## config.mk

```make
export PLATFORM = ihp-sg13g2
export DESIGN_NAME = rf_param_sb_flat
export DESIGN_NICKNAME = d
export VERILOG_FILES = /design/src/rtl/rf_param_sb_if.sv /design/src/rtl/rf_param_sb.sv /design/src/flat_wrapper.sv
export SDC_FILE = /design/constraint.sdc
export NUM_CORES = 2
export LEC_CHECK = 0
export ABC_CLOCK_PERIOD_IN_PS = 1000
export BUFFER_PORTS_ARGS = -buffer_cell sg13g2_buf_4
export CAP_MARGIN = 20
export CORE_MARGIN = 24
export CORE_UTILIZATION = 55
export DETAILED_ROUTE_END_ITERATION = 6
export PLACE_DENSITY = 0.89
export SYNTH_ARGS = -nofsm -noshare
export SYNTH_HDL_FRONTEND = slang
export SYNTH_SLANG_ARGS = --single-unit
```

## constraint.sdc

```tcl
create_clock -name clock -period 1 [get_ports clock]
set_input_delay 0.05 -clock clock [delete_from_list [all_inputs] [get_ports clock]]
set_output_delay 0.05 -clock clock [all_outputs]
set_load 0.01 [all_outputs]
```

## src/rtl/rf_param_sb_if.sv

```systemverilog
`default_nettype none
// ============================================================================
//  Module      : rf_param_sb_if
//  Description : Bus bundle for rf_param_sb: two read ports, one writeback
//                port, one reserve (issue) port and the scoreboard status.
//  Revision    : 1.0 - initial release
// ============================================================================
interface rf_param_sb_if #(
    parameter int DATA_WIDTH = 32,
    parameter int ADDR_WIDTH = 5
);
    logic                  read_enabled;
    logic [ADDR_WIDTH-1:0] read_addr_s;
    logic [ADDR_WIDTH-1:0] read_addr_t;
    logic                  write_enabled;
    logic [ADDR_WIDTH-1:0] write_addr;
    logic [DATA_WIDTH-1:0] write_data;
    logic                  reserve_enabled;
    logic [ADDR_WIDTH-1:0] reserve_addr;
    logic [DATA_WIDTH-1:0] outA;
    logic [DATA_WIDTH-1:0] outB;
    logic                  busy_s;
    logic                  busy_t;
    logic                  hazard;

    // Pipeline side: issues reads, writebacks and reservations
    modport master (
        output read_enabled, read_addr_s, read_addr_t,
        output write_enabled, write_addr, write_data,
        output reserve_enabled, reserve_addr,
        input  outA, outB, busy_s, busy_t, hazard
    );

    // Register file side
    modport slave (
        input  read_enabled, read_addr_s, read_addr_t,
        input  write_enabled, write_addr, write_data,
        input  reserve_enabled, reserve_addr,
        output outA, outB, busy_s, busy_t, hazard
    );
endinterface
`default_nettype wire

```

## src/rtl/rf_param_sb.sv

```systemverilog
`default_nettype none
// ============================================================================
//  Module      : rf_param_sb
//  Description : Parametrised register file, two registered read ports, one
//                write port, with a per-register pending-write scoreboard
//                that reports read-after-write hazards.
//                Optional macro REGFILE_BYPASS_EN: write-through forwarding
//                to the read ports and masking of busy/hazard for the
//                forwarded address.
//  Revision    : 1.0 - initial release
// ============================================================================
module rf_param_sb #(
    parameter int DATA_WIDTH = 32,
    parameter int ADDR_WIDTH = 5,
    parameter int ZERO_REG   = 1
) (
    input  wire logic     clock,
    input  wire logic     reset_n,
    rf_param_sb_if.slave  bus
);
    localparam int DEPTH       = 1 << ADDR_WIDTH;
    localparam bit C_ZERO_REG  = (ZERO_REG != 0);

    logic [DATA_WIDTH-1:0] r_regs [DEPTH];
    logic [DEPTH-1:0]      r_pending;
    logic [DATA_WIDTH-1:0] r_out_a;
    logic [DATA_WIDTH-1:0] r_out_b;

    logic                  w_write_ok;
    logic                  w_reserve_ok;
    logic [DEPTH-1:0]      w_set_mask;
    logic [DEPTH-1:0]      w_clr_mask;
    logic                  w_zero_s;
    logic                  w_zero_t;
    logic                  w_fwd_s;
    logic                  w_fwd_t;
    logic [DATA_WIDTH-1:0] w_rd_a;
    logic [DATA_WIDTH-1:0] w_rd_b;
    logic                  w_busy_s;
    logic                  w_busy_t;

    // Index 0 is hardwired to zero when ZERO_REG is set: drop writes and reservations to it
    assign w_write_ok   = bus.write_enabled   && !(C_ZERO_REG && (bus.write_addr   == '0));
    assign w_reserve_ok = bus.reserve_enabled && !(C_ZERO_REG && (bus.reserve_addr == '0));
    assign w_zero_s     = C_ZERO_REG && (bus.read_addr_s == '0);
    assign w_zero_t     = C_ZERO_REG && (bus.read_addr_t == '0);

`ifdef REGFILE_BYPASS_EN
    assign w_fwd_s = bus.write_enabled && (bus.write_addr == bus.read_addr_s);
    assign w_fwd_t = bus.write_enabled && (bus.write_addr == bus.read_addr_t);
`else
    assign w_fwd_s = 1'b0;
    assign w_fwd_t = 1'b0;
`endif

    // One-hot set/clear masks for the scoreboard update
    always_comb begin
        w_set_mask = '0;
        w_clr_mask = '0;
        if (w_reserve_ok) begin
            w_set_mask[bus.reserve_addr] = 1'b1;
        end
        if (bus.write_enabled) begin
            w_clr_mask[bus.write_addr] = 1'b1;
        end
    end

    // Read data selection: zero register, optional forwarding, else stored value
    always_comb begin
        w_rd_a = r_regs[bus.read_addr_s];
        w_rd_b = r_regs[bus.read_addr_t];
        if (w_fwd_s) begin
            w_rd_a = bus.write_data;
        end
        if (w_fwd_t) begin
            w_rd_b = bus.write_data;
        end
        if (w_zero_s) begin
            w_rd_a = '0;
        end
        if (w_zero_t) begin
            w_rd_b = '0;
        end
    end

    // Register array: cleared on reset, written on writeback strobe
    always_ff @(posedge clock or negedge reset_n) begin
        if (!reset_n) begin
            for (int i = 0; i < DEPTH; i++) begin
                r_regs[i] <= '0;
            end
        end else if (w_write_ok) begin
            r_regs[bus.write_addr] <= bus.write_data;
        end
    end

    // Scoreboard: a new reservation overrides a same-edge writeback clear
    always_ff @(posedge clock or negedge reset_n) begin
        if (!reset_n) begin
            r_pending <= '0;
        end else begin
            r_pending <= (r_pending & ~w_clr_mask) | w_set_mask;
        end
    end

    // Registered read ports, hold when read_enabled is low
    always_ff @(posedge clock or negedge reset_n) begin
        if (!reset_n) begin
            r_out_a <= '0;
            r_out_b <= '0;
        end else if (bus.read_enabled) begin
            r_out_a <= w_rd_a;
            r_out_b <= w_rd_b;
        end
    end

    // Forwarded addresses are not hazards: their data arrives this edge
    assign w_busy_s = r_pending[bus.read_addr_s] && !w_fwd_s;
    assign w_busy_t = r_pending[bus.read_addr_t] && !w_fwd_t;

    assign bus.outA   = r_out_a;
    assign bus.outB   = r_out_b;
    assign bus.busy_s = w_busy_s;
    assign bus.busy_t = w_busy_t;
    assign bus.hazard = bus.read_enabled && (w_busy_s || w_busy_t);

endmodule
`default_nettype wire

```

## src/flat_wrapper.sv

```systemverilog
// flat-port wrapper written by rule: the top's interface ports become plain ports
module rf_param_sb_flat 
#(
    parameter int DATA_WIDTH = 32,
    parameter int ADDR_WIDTH = 5,
    parameter int ZERO_REG   = 1
)
  (clock, reset_n, bus_read_enabled, bus_read_addr_s, bus_read_addr_t, bus_write_enabled, bus_write_addr, bus_write_data, bus_reserve_enabled, bus_reserve_addr, bus_outA, bus_outB, bus_busy_s, bus_busy_t, bus_hazard);
  rf_param_sb_if #(.DATA_WIDTH(DATA_WIDTH), .ADDR_WIDTH(ADDR_WIDTH)) bus_i ();
  input  wire logic clock;
  input  wire logic reset_n;
  input wire logic [$bits(bus_i.read_enabled)-1:0] bus_read_enabled;
  input wire logic [$bits(bus_i.read_addr_s)-1:0] bus_read_addr_s;
  input wire logic [$bits(bus_i.read_addr_t)-1:0] bus_read_addr_t;
  input wire logic [$bits(bus_i.write_enabled)-1:0] bus_write_enabled;
  input wire logic [$bits(bus_i.write_addr)-1:0] bus_write_addr;
  input wire logic [$bits(bus_i.write_data)-1:0] bus_write_data;
  input wire logic [$bits(bus_i.reserve_enabled)-1:0] bus_reserve_enabled;
  input wire logic [$bits(bus_i.reserve_addr)-1:0] bus_reserve_addr;
  output wire logic [$bits(bus_i.outA)-1:0] bus_outA;
  output wire logic [$bits(bus_i.outB)-1:0] bus_outB;
  output wire logic [$bits(bus_i.busy_s)-1:0] bus_busy_s;
  output wire logic [$bits(bus_i.busy_t)-1:0] bus_busy_t;
  output wire logic [$bits(bus_i.hazard)-1:0] bus_hazard;
  assign bus_i.read_enabled = bus_read_enabled;
  assign bus_i.read_addr_s = bus_read_addr_s;
  assign bus_i.read_addr_t = bus_read_addr_t;
  assign bus_i.write_enabled = bus_write_enabled;
  assign bus_i.write_addr = bus_write_addr;
  assign bus_i.write_data = bus_write_data;
  assign bus_i.reserve_enabled = bus_reserve_enabled;
  assign bus_i.reserve_addr = bus_reserve_addr;
  assign bus_outA = bus_i.outA;
  assign bus_outB = bus_i.outB;
  assign bus_busy_s = bus_i.busy_s;
  assign bus_busy_t = bus_i.busy_t;
  assign bus_hazard = bus_i.hazard;
  rf_param_sb #(.DATA_WIDTH(DATA_WIDTH), .ADDR_WIDTH(ADDR_WIDTH), .ZERO_REG(ZERO_REG)) u_core (.clock(clock), .reset_n(reset_n), .bus(bus_i));
endmodule
```

* After elaboration in Yosys (flattened, before gate mapping)
Cells that the tools add are included.
** Storage, ports and cells
- Flip-flop bits (word level) :: 1120
- Input bits :: 57
- Output and inout bits :: 67
- Logic and storage cells :: 85
** Cells by class
- Order comparisons :: 10
- Muxes and demuxes :: 21
- Bitwise logic cells :: 6
- Reductions and logical operators :: 13
** Operators with widths (number)
- 1024-bit bitwise mux :: 1
- 32-bit binary-select mux with 5-bit select :: 2
- 32-bit two-way mux :: 9
- 32-bit demux with 5-bit select :: 1
- 32-bit bitwise AND :: 1
- 32-bit inverter :: 1
- 32-bit OR :: 1
- 5-bit by 6-bit < comparator with 1-bit output (second input constant) :: 4
- 5-bit logical NOT :: 4
- 6-bit greater-or-equal comparator (second input constant) :: 3
- 5-bit inverter with 6-bit output :: 3
- 1-bit binary-select mux with 5-bit select :: 2
- 1-bit demux with 5-bit select :: 2
- 5-bit by 1-bit greater-or-equal comparator with 1-bit output (second input constant) :: 2
- 1-bit logical AND :: 6
- 6-bit by 1-bit < comparator with 1-bit output (second input constant) :: 1
- 1-bit two-way mux :: 4
- 1-bit logical NOT :: 2
- 1-bit logical OR :: 1

* Logic depth before layout (Yosys ltp)
- Depth in word-level cells :: 8
- Depth in mapped cells :: 10
- Depth with buffers taken out :: 6

* Worst setup path after synthesis
Ideal clock, no wire load.
- Path type :: input-to-reg
- Start :: in bus_read_addr_t[0]
- End :: reg u_core.r_out_b[19] (netlist: u_core.bus.outB[19])
- Library setup time :: 0.124 ns
- Data arrival time :: 0.956 ns
- Data required time :: 0.876 ns
- Setup slack :: -0.080 ns
- Cell stages on the path :: 8
- Path buffers :: 4
- Path through :: buf_8 buf_16 buf_8 buf_4 mux2_1 a221oi_1 nor4_1 or4_1
** On the way
- Longest elaborated chain between the ends :: 5
- Elaborated cells on any way between the ends :: 6
- Classes of those cells :: mux (4); bitwise (1); reduce/logical (1)
** RTL lines
- from (decl) :: RTL line flat_wrapper.sv:14 : input wire logic [$bits(bus_i.read_addr_t)-1:0] bus_read_addr_t;
- 5-bit inverter with 6-bit output (implied by the code) :: RTL line rf_param_sb.sv:71 : w_rd_b = r_regs[bus.read_addr_t];
- 32-bit binary-select mux with 5-bit select :: RTL line rf_param_sb.sv:71
- 32-bit two-way mux (implied by the code) (2 in series) :: RTL line rf_param_sb.sv:71
- 32-bit two-way mux (*) :: RTL line rf_param_sb.sv:81 : if (w_zero_t) begin
- to (signal assigned) :: RTL line rf_param_sb.sv:113 : r_out_b <= w_rd_b;
- to (decl) :: RTL line rf_param_sb.sv:27 : logic [DATA_WIDTH-1:0] r_out_b;
Mark *: on every way between the ends. The rest lies on a longest branch, timed or not. The select of a mux whose other input is x is not followed.
A chain may end at the register's enable or synchronous reset.

* Worst setup path in the final report
- Start :: reg u_core.r_pending[25]
- End :: out bus_hazard
** On the way
- Longest elaborated chain between the ends :: 4
- Elaborated cells on any way between the ends :: 6
- Classes of those cells :: mux (4); reduce/logical (2)
** RTL lines
- from (decl) :: RTL line rf_param_sb.sv:25 : logic [DEPTH-1:0] r_pending;
- from (signal assigned) :: RTL line rf_param_sb.sv:102 : r_pending <= (r_pending & ~w_clr_mask) | w_set_mask;
- 1-bit binary-select mux with 5-bit select (on tied branches) :: RTL line rf_param_sb.sv:118, rf_param_sb.sv:119
- 1-bit two-way mux (on tied branches) :: RTL line rf_param_sb.sv:118, rf_param_sb.sv:119
- 1-bit logical OR (*) :: RTL line rf_param_sb.sv:125 : assign bus.hazard = bus.read_enabled && (w_busy_s || w_busy_t);
- 1-bit logical AND (*) :: RTL line rf_param_sb.sv:125
- to (decl) :: RTL line flat_wrapper.sv:24 : output wire logic [$bits(bus_i.hazard)-1:0] bus_hazard;
Marked as above.

==> results.py <==
metrics = {
    "status": {
        "status": "finished, violations left",
        "violations": "fanout limit, setup timing",
    },
    "worst_setup_path": {
        "crit_path_start": "u_core.r_pending[25]$_DFF_PN0_",
        "endpoint": "bus_hazard",
        "slowest_stage": "nand4_1",
        "r2r-end": "u_core.bus.outA[7]$_DFFE_PN0P_",
        "cp_max_fo": 3,
        "critPathKind": "reg2out",
        "crit_family": "simple AND/OR/NAND/NOR gates",
        "arrival_ns": 1.91,
        "path_buf_inv": 2,
        "worstSetupStartpointType": "flop",
        "r2r-start": "u_core.r_regs[327]$_DFFE_PN0P_",
        "cp_common_cell": "buf_8",
        "cp.depth": 8,
        "reg2reg_slack_ns": -0.28,
        "slowest_delay_ns": 0.38,
        "crit_required_ns": 0.95,
        "crit_path_cell_trace": "mux4_1 > nand2b_1 > o21ai_1 > a22oi_1 > nand4_1 > buf_8 > a21oi_2 > buf_8",
        "end_kind": "output pin",
        "worstRegToRegCells": 6,
    },
    "global_route": {
        "grt.total_usage": 0.1757,
        "grt_pass1_vias": 47640,
        "antenna_found_initial": 5,
        "grt_max_degree": 17,
        "grt_pass1_wl_mm": 470.9,
        "grt-ovfl-total": 0,
    },
    "drt": {
        "vias": 51870,
        "routed_wl_mm": 359.6,
        "wl_per_cell_um": 64.54,
        "first_pass_iters": 5,
        "viasPerCell": 9.309,
        "drc_errors": 0,
        "drt_iter0_markers": 7101,
        "ant_nets": 0,
    },
    "power_and_ir_drop": {
        "clkPwrFrac": 0.306,
        "max-vdd-ir-drop_v": 0.01876,
        "power_density_nw_per_um2": 1066,
        "p_comb_frac": 0.157,
        "p_int_mw": 110.7,
        "total_leakage_power_nw": 5397,
        "switching_share": 0.2167,
        "p_sw_mw": 30.63,
        "p_seq_frac": 0.537,
        "power.total_mw": 141.4,
    },
    "yosys": {
        "yosysWarnings": 1,
        "synth_area_leaders": "dfrbpq_1, mux2_1, mux4_1, buf_8, o21ai_1",
        "syn_avg_cell_area_um2": 25.86,
        "synth_ff_type": "dfrbpq_1",
        "synth_top_area_cell": "dfrbpq_1",
        "synth.top_cell.area_share": 0.4941,
        "ys_ff_latch": 1088,
        "ys_seq_area_frac": 0.4941,
        "netlist_instances": 4171,
        "synth_cell_type_count": 32,
        "synth_fp_nets": 4228,
        "syn-cell-area_um2": 107900,
    },
    "placed_design": {
        "place_inst": 5269,
        "io_buffers": 123,
        "place_congestion": 0.5580,
        "dpl.hpwl_mm": 222.2,
    },
    "finish": {
        "mostFrequentLayoutCell": "mux2_1",
        "nets": 5621,
        "layout-drive-gt1-share": 0.2418,
        "fin_cells": 5572,
        "final_cell_mix": "mux2_1, dfrbpq_1, buf_1",
        "area_growth_pct": 22.99,
    },
    "floorplan": {
        "die_area_um2": 241000,
        "fp.dieW_um": 490.9,
        "rows": 116,
        "fp.dieH_um": 490.9,
        "taps": 0,
        "initial_core_util": 0.5559,
        "ios": 124,
        "core_um2": 194100,
    },
    "clocking": {
        "clock_latency_ns": 0.42,
        "cts_made_buffers": 185,
        "h-tree-depth": 5,
        "path_clk_slew_ns": 0.03,
        "clockBufferDepth": 4,
        "root_buffer": "buf_16",
        "cts_sinks": 1088,
        "cts_tree": "done",
    },
    "timing": {
        "setup-violations-final": 88,
        "hold_viol_final": 0,
        "drv_fanout": 1,
        "fin_crit_sh": 1.960,
        "worstMarginPinSlew_ns": 0.4053,
        "worst_slack_ns": -0.9598,
        "tns_ns": -9.675,
        "clock_skew_ns": 0.01785,
        "slew_headroom": 0.8383,
        "fmax_mhz": 510.3,
        "holdWs_ns": 0.09415,
        "period_minus_slack_ns": 1.960,
        "rsz0062_at_grt": "yes",
        "drv_slew": 0,
    },
    "job": {
        "cap_violations": 0,
    },
    "worst_hold_path": {
        "hold_class": "in2reg",
    },
}
[routing by layer]
| layer | track usage | up-vias | wire (µm) |
|---|---|---|---|
| Metal5 | 0.002340 | - | 3565 |
| Metal4 | 0.05051 | 343 | 61440 |
| Metal3 | 0.2568 | 6168 | 142400 |
| Metal2 | 0.4130 | 25470 | 152300 |
| Metal1 | - | 19890 | - |
[kinds of logic after synthesis]
kind of cell,synth area share
AND/OR/NAND/NOR,0.04037
multiplexers,0.3519
buffers and inverters,0.07103
flip-flops,0.4941
AO/OA/AOI/OAI,0.04261
[metrics by stage]
stage	worst slack (ns)	cell area, µm²	util
after floorplan	-0.03070	108800	-
after global placement	-0.5861	121400	0.6256
after detailed placement	-0.6359	121400	0.6258
after CTS	-0.8890	131500	0.6779
after global routing	-1.044	132700	0.6837
final	-0.9598	132700	0.6837
[cell type report]
cell class                 count  area [µm²]
timing repair buffer        1726       22770
multi-input combinational   2529       47290
clock buffer                 193        8754
sequential                  1088       53640
fill                        6785       61380
antenna                        2       10.89
inverter                      34       203.2
[state kept, by name, summed over array words and instances (netlist names)]
signal	count
u_core.r_regs	992
u_core.bus.outA	32
u_core.bus.outB	32
u_core.r_pending	32
[worst reg2reg max path: cells and delay by family (launching register included)]
| kind | cells | stage delay [ns] |
|---|---|---|
| flip-flops | 1 | 0.22 |
| AND/OR/NAND/NOR | 1 | 0.10 |
| AO/OA/AOI/OAI | 4 | 0.56 |
| multiplexers | 1 | 0.24 |
[power groups by stage]
stage | Sequential [mW] | Clock [mW] | Combinational [mW]
after floorplan | 73.0 | 0 | 12.5
after global placement | 74.3 | 0 | 18.1
after detailed placement | 74.7 | 0 | 19.0
after CTS | 74.8 | 42.0 | 20.3
after global routing | 76.2 | 43.9 | 22.8
final | 75.9 | 43.2 | 22.2
[cells in the mapped netlist, types with 4 or more instances]
cell type,number
nor2b_1,46
nor2_1,77
nand3_1,51
o21ai_1,200
dfrbpq_1,1088
nand4_1,11
or4_1,5
mux2_1,1126
nand2b_1,117
inv_1,34
nor4_1,12
a221oi_1,71
buf_8,159
mux4_1,460
a21oi_1,67
buf_2,79
and3_1,4
buf_1,162
a22oi_1,82
nand2_1,116
and2_1,18
or2_1,17
nor3_1,14
a21o_1,20
buf_4,117
[worst min-delay path by stage]
stage                             startpoint                               to  slack, ns  cells after the start
final                       bus_read_enabled  u_core.bus.outB[18]$_DFFE_PN0P_       0.09                      4
after global routing        bus_read_enabled  u_core.bus.outB[31]$_DFFE_PN0P_       0.02                      4
after CTS                   bus_read_enabled  u_core.bus.outB[18]$_DFFE_PN0P_       0.02                      4
after detailed placement  bus_write_data[21]   u_core.r_regs[149]$_DFFE_PN0P_       0.28                      2
after global placement    bus_write_data[15]   u_core.r_regs[367]$_DFFE_PN0P_       0.27                      2
after floorplan                      reset_n   u_core.bus.outA[0]$_DFFE_PN0P_       0.15                      0
[repair_timing]
action	4_1_cts	5_1_grt
hold endpoints to repair	682	0
pin swaps	70	108
setup endpoints to repair	54	73
setup buffers	35	49
gates resized for setup	141	231
hold buffers	42	0
Power figures use the tool's default switching activity.
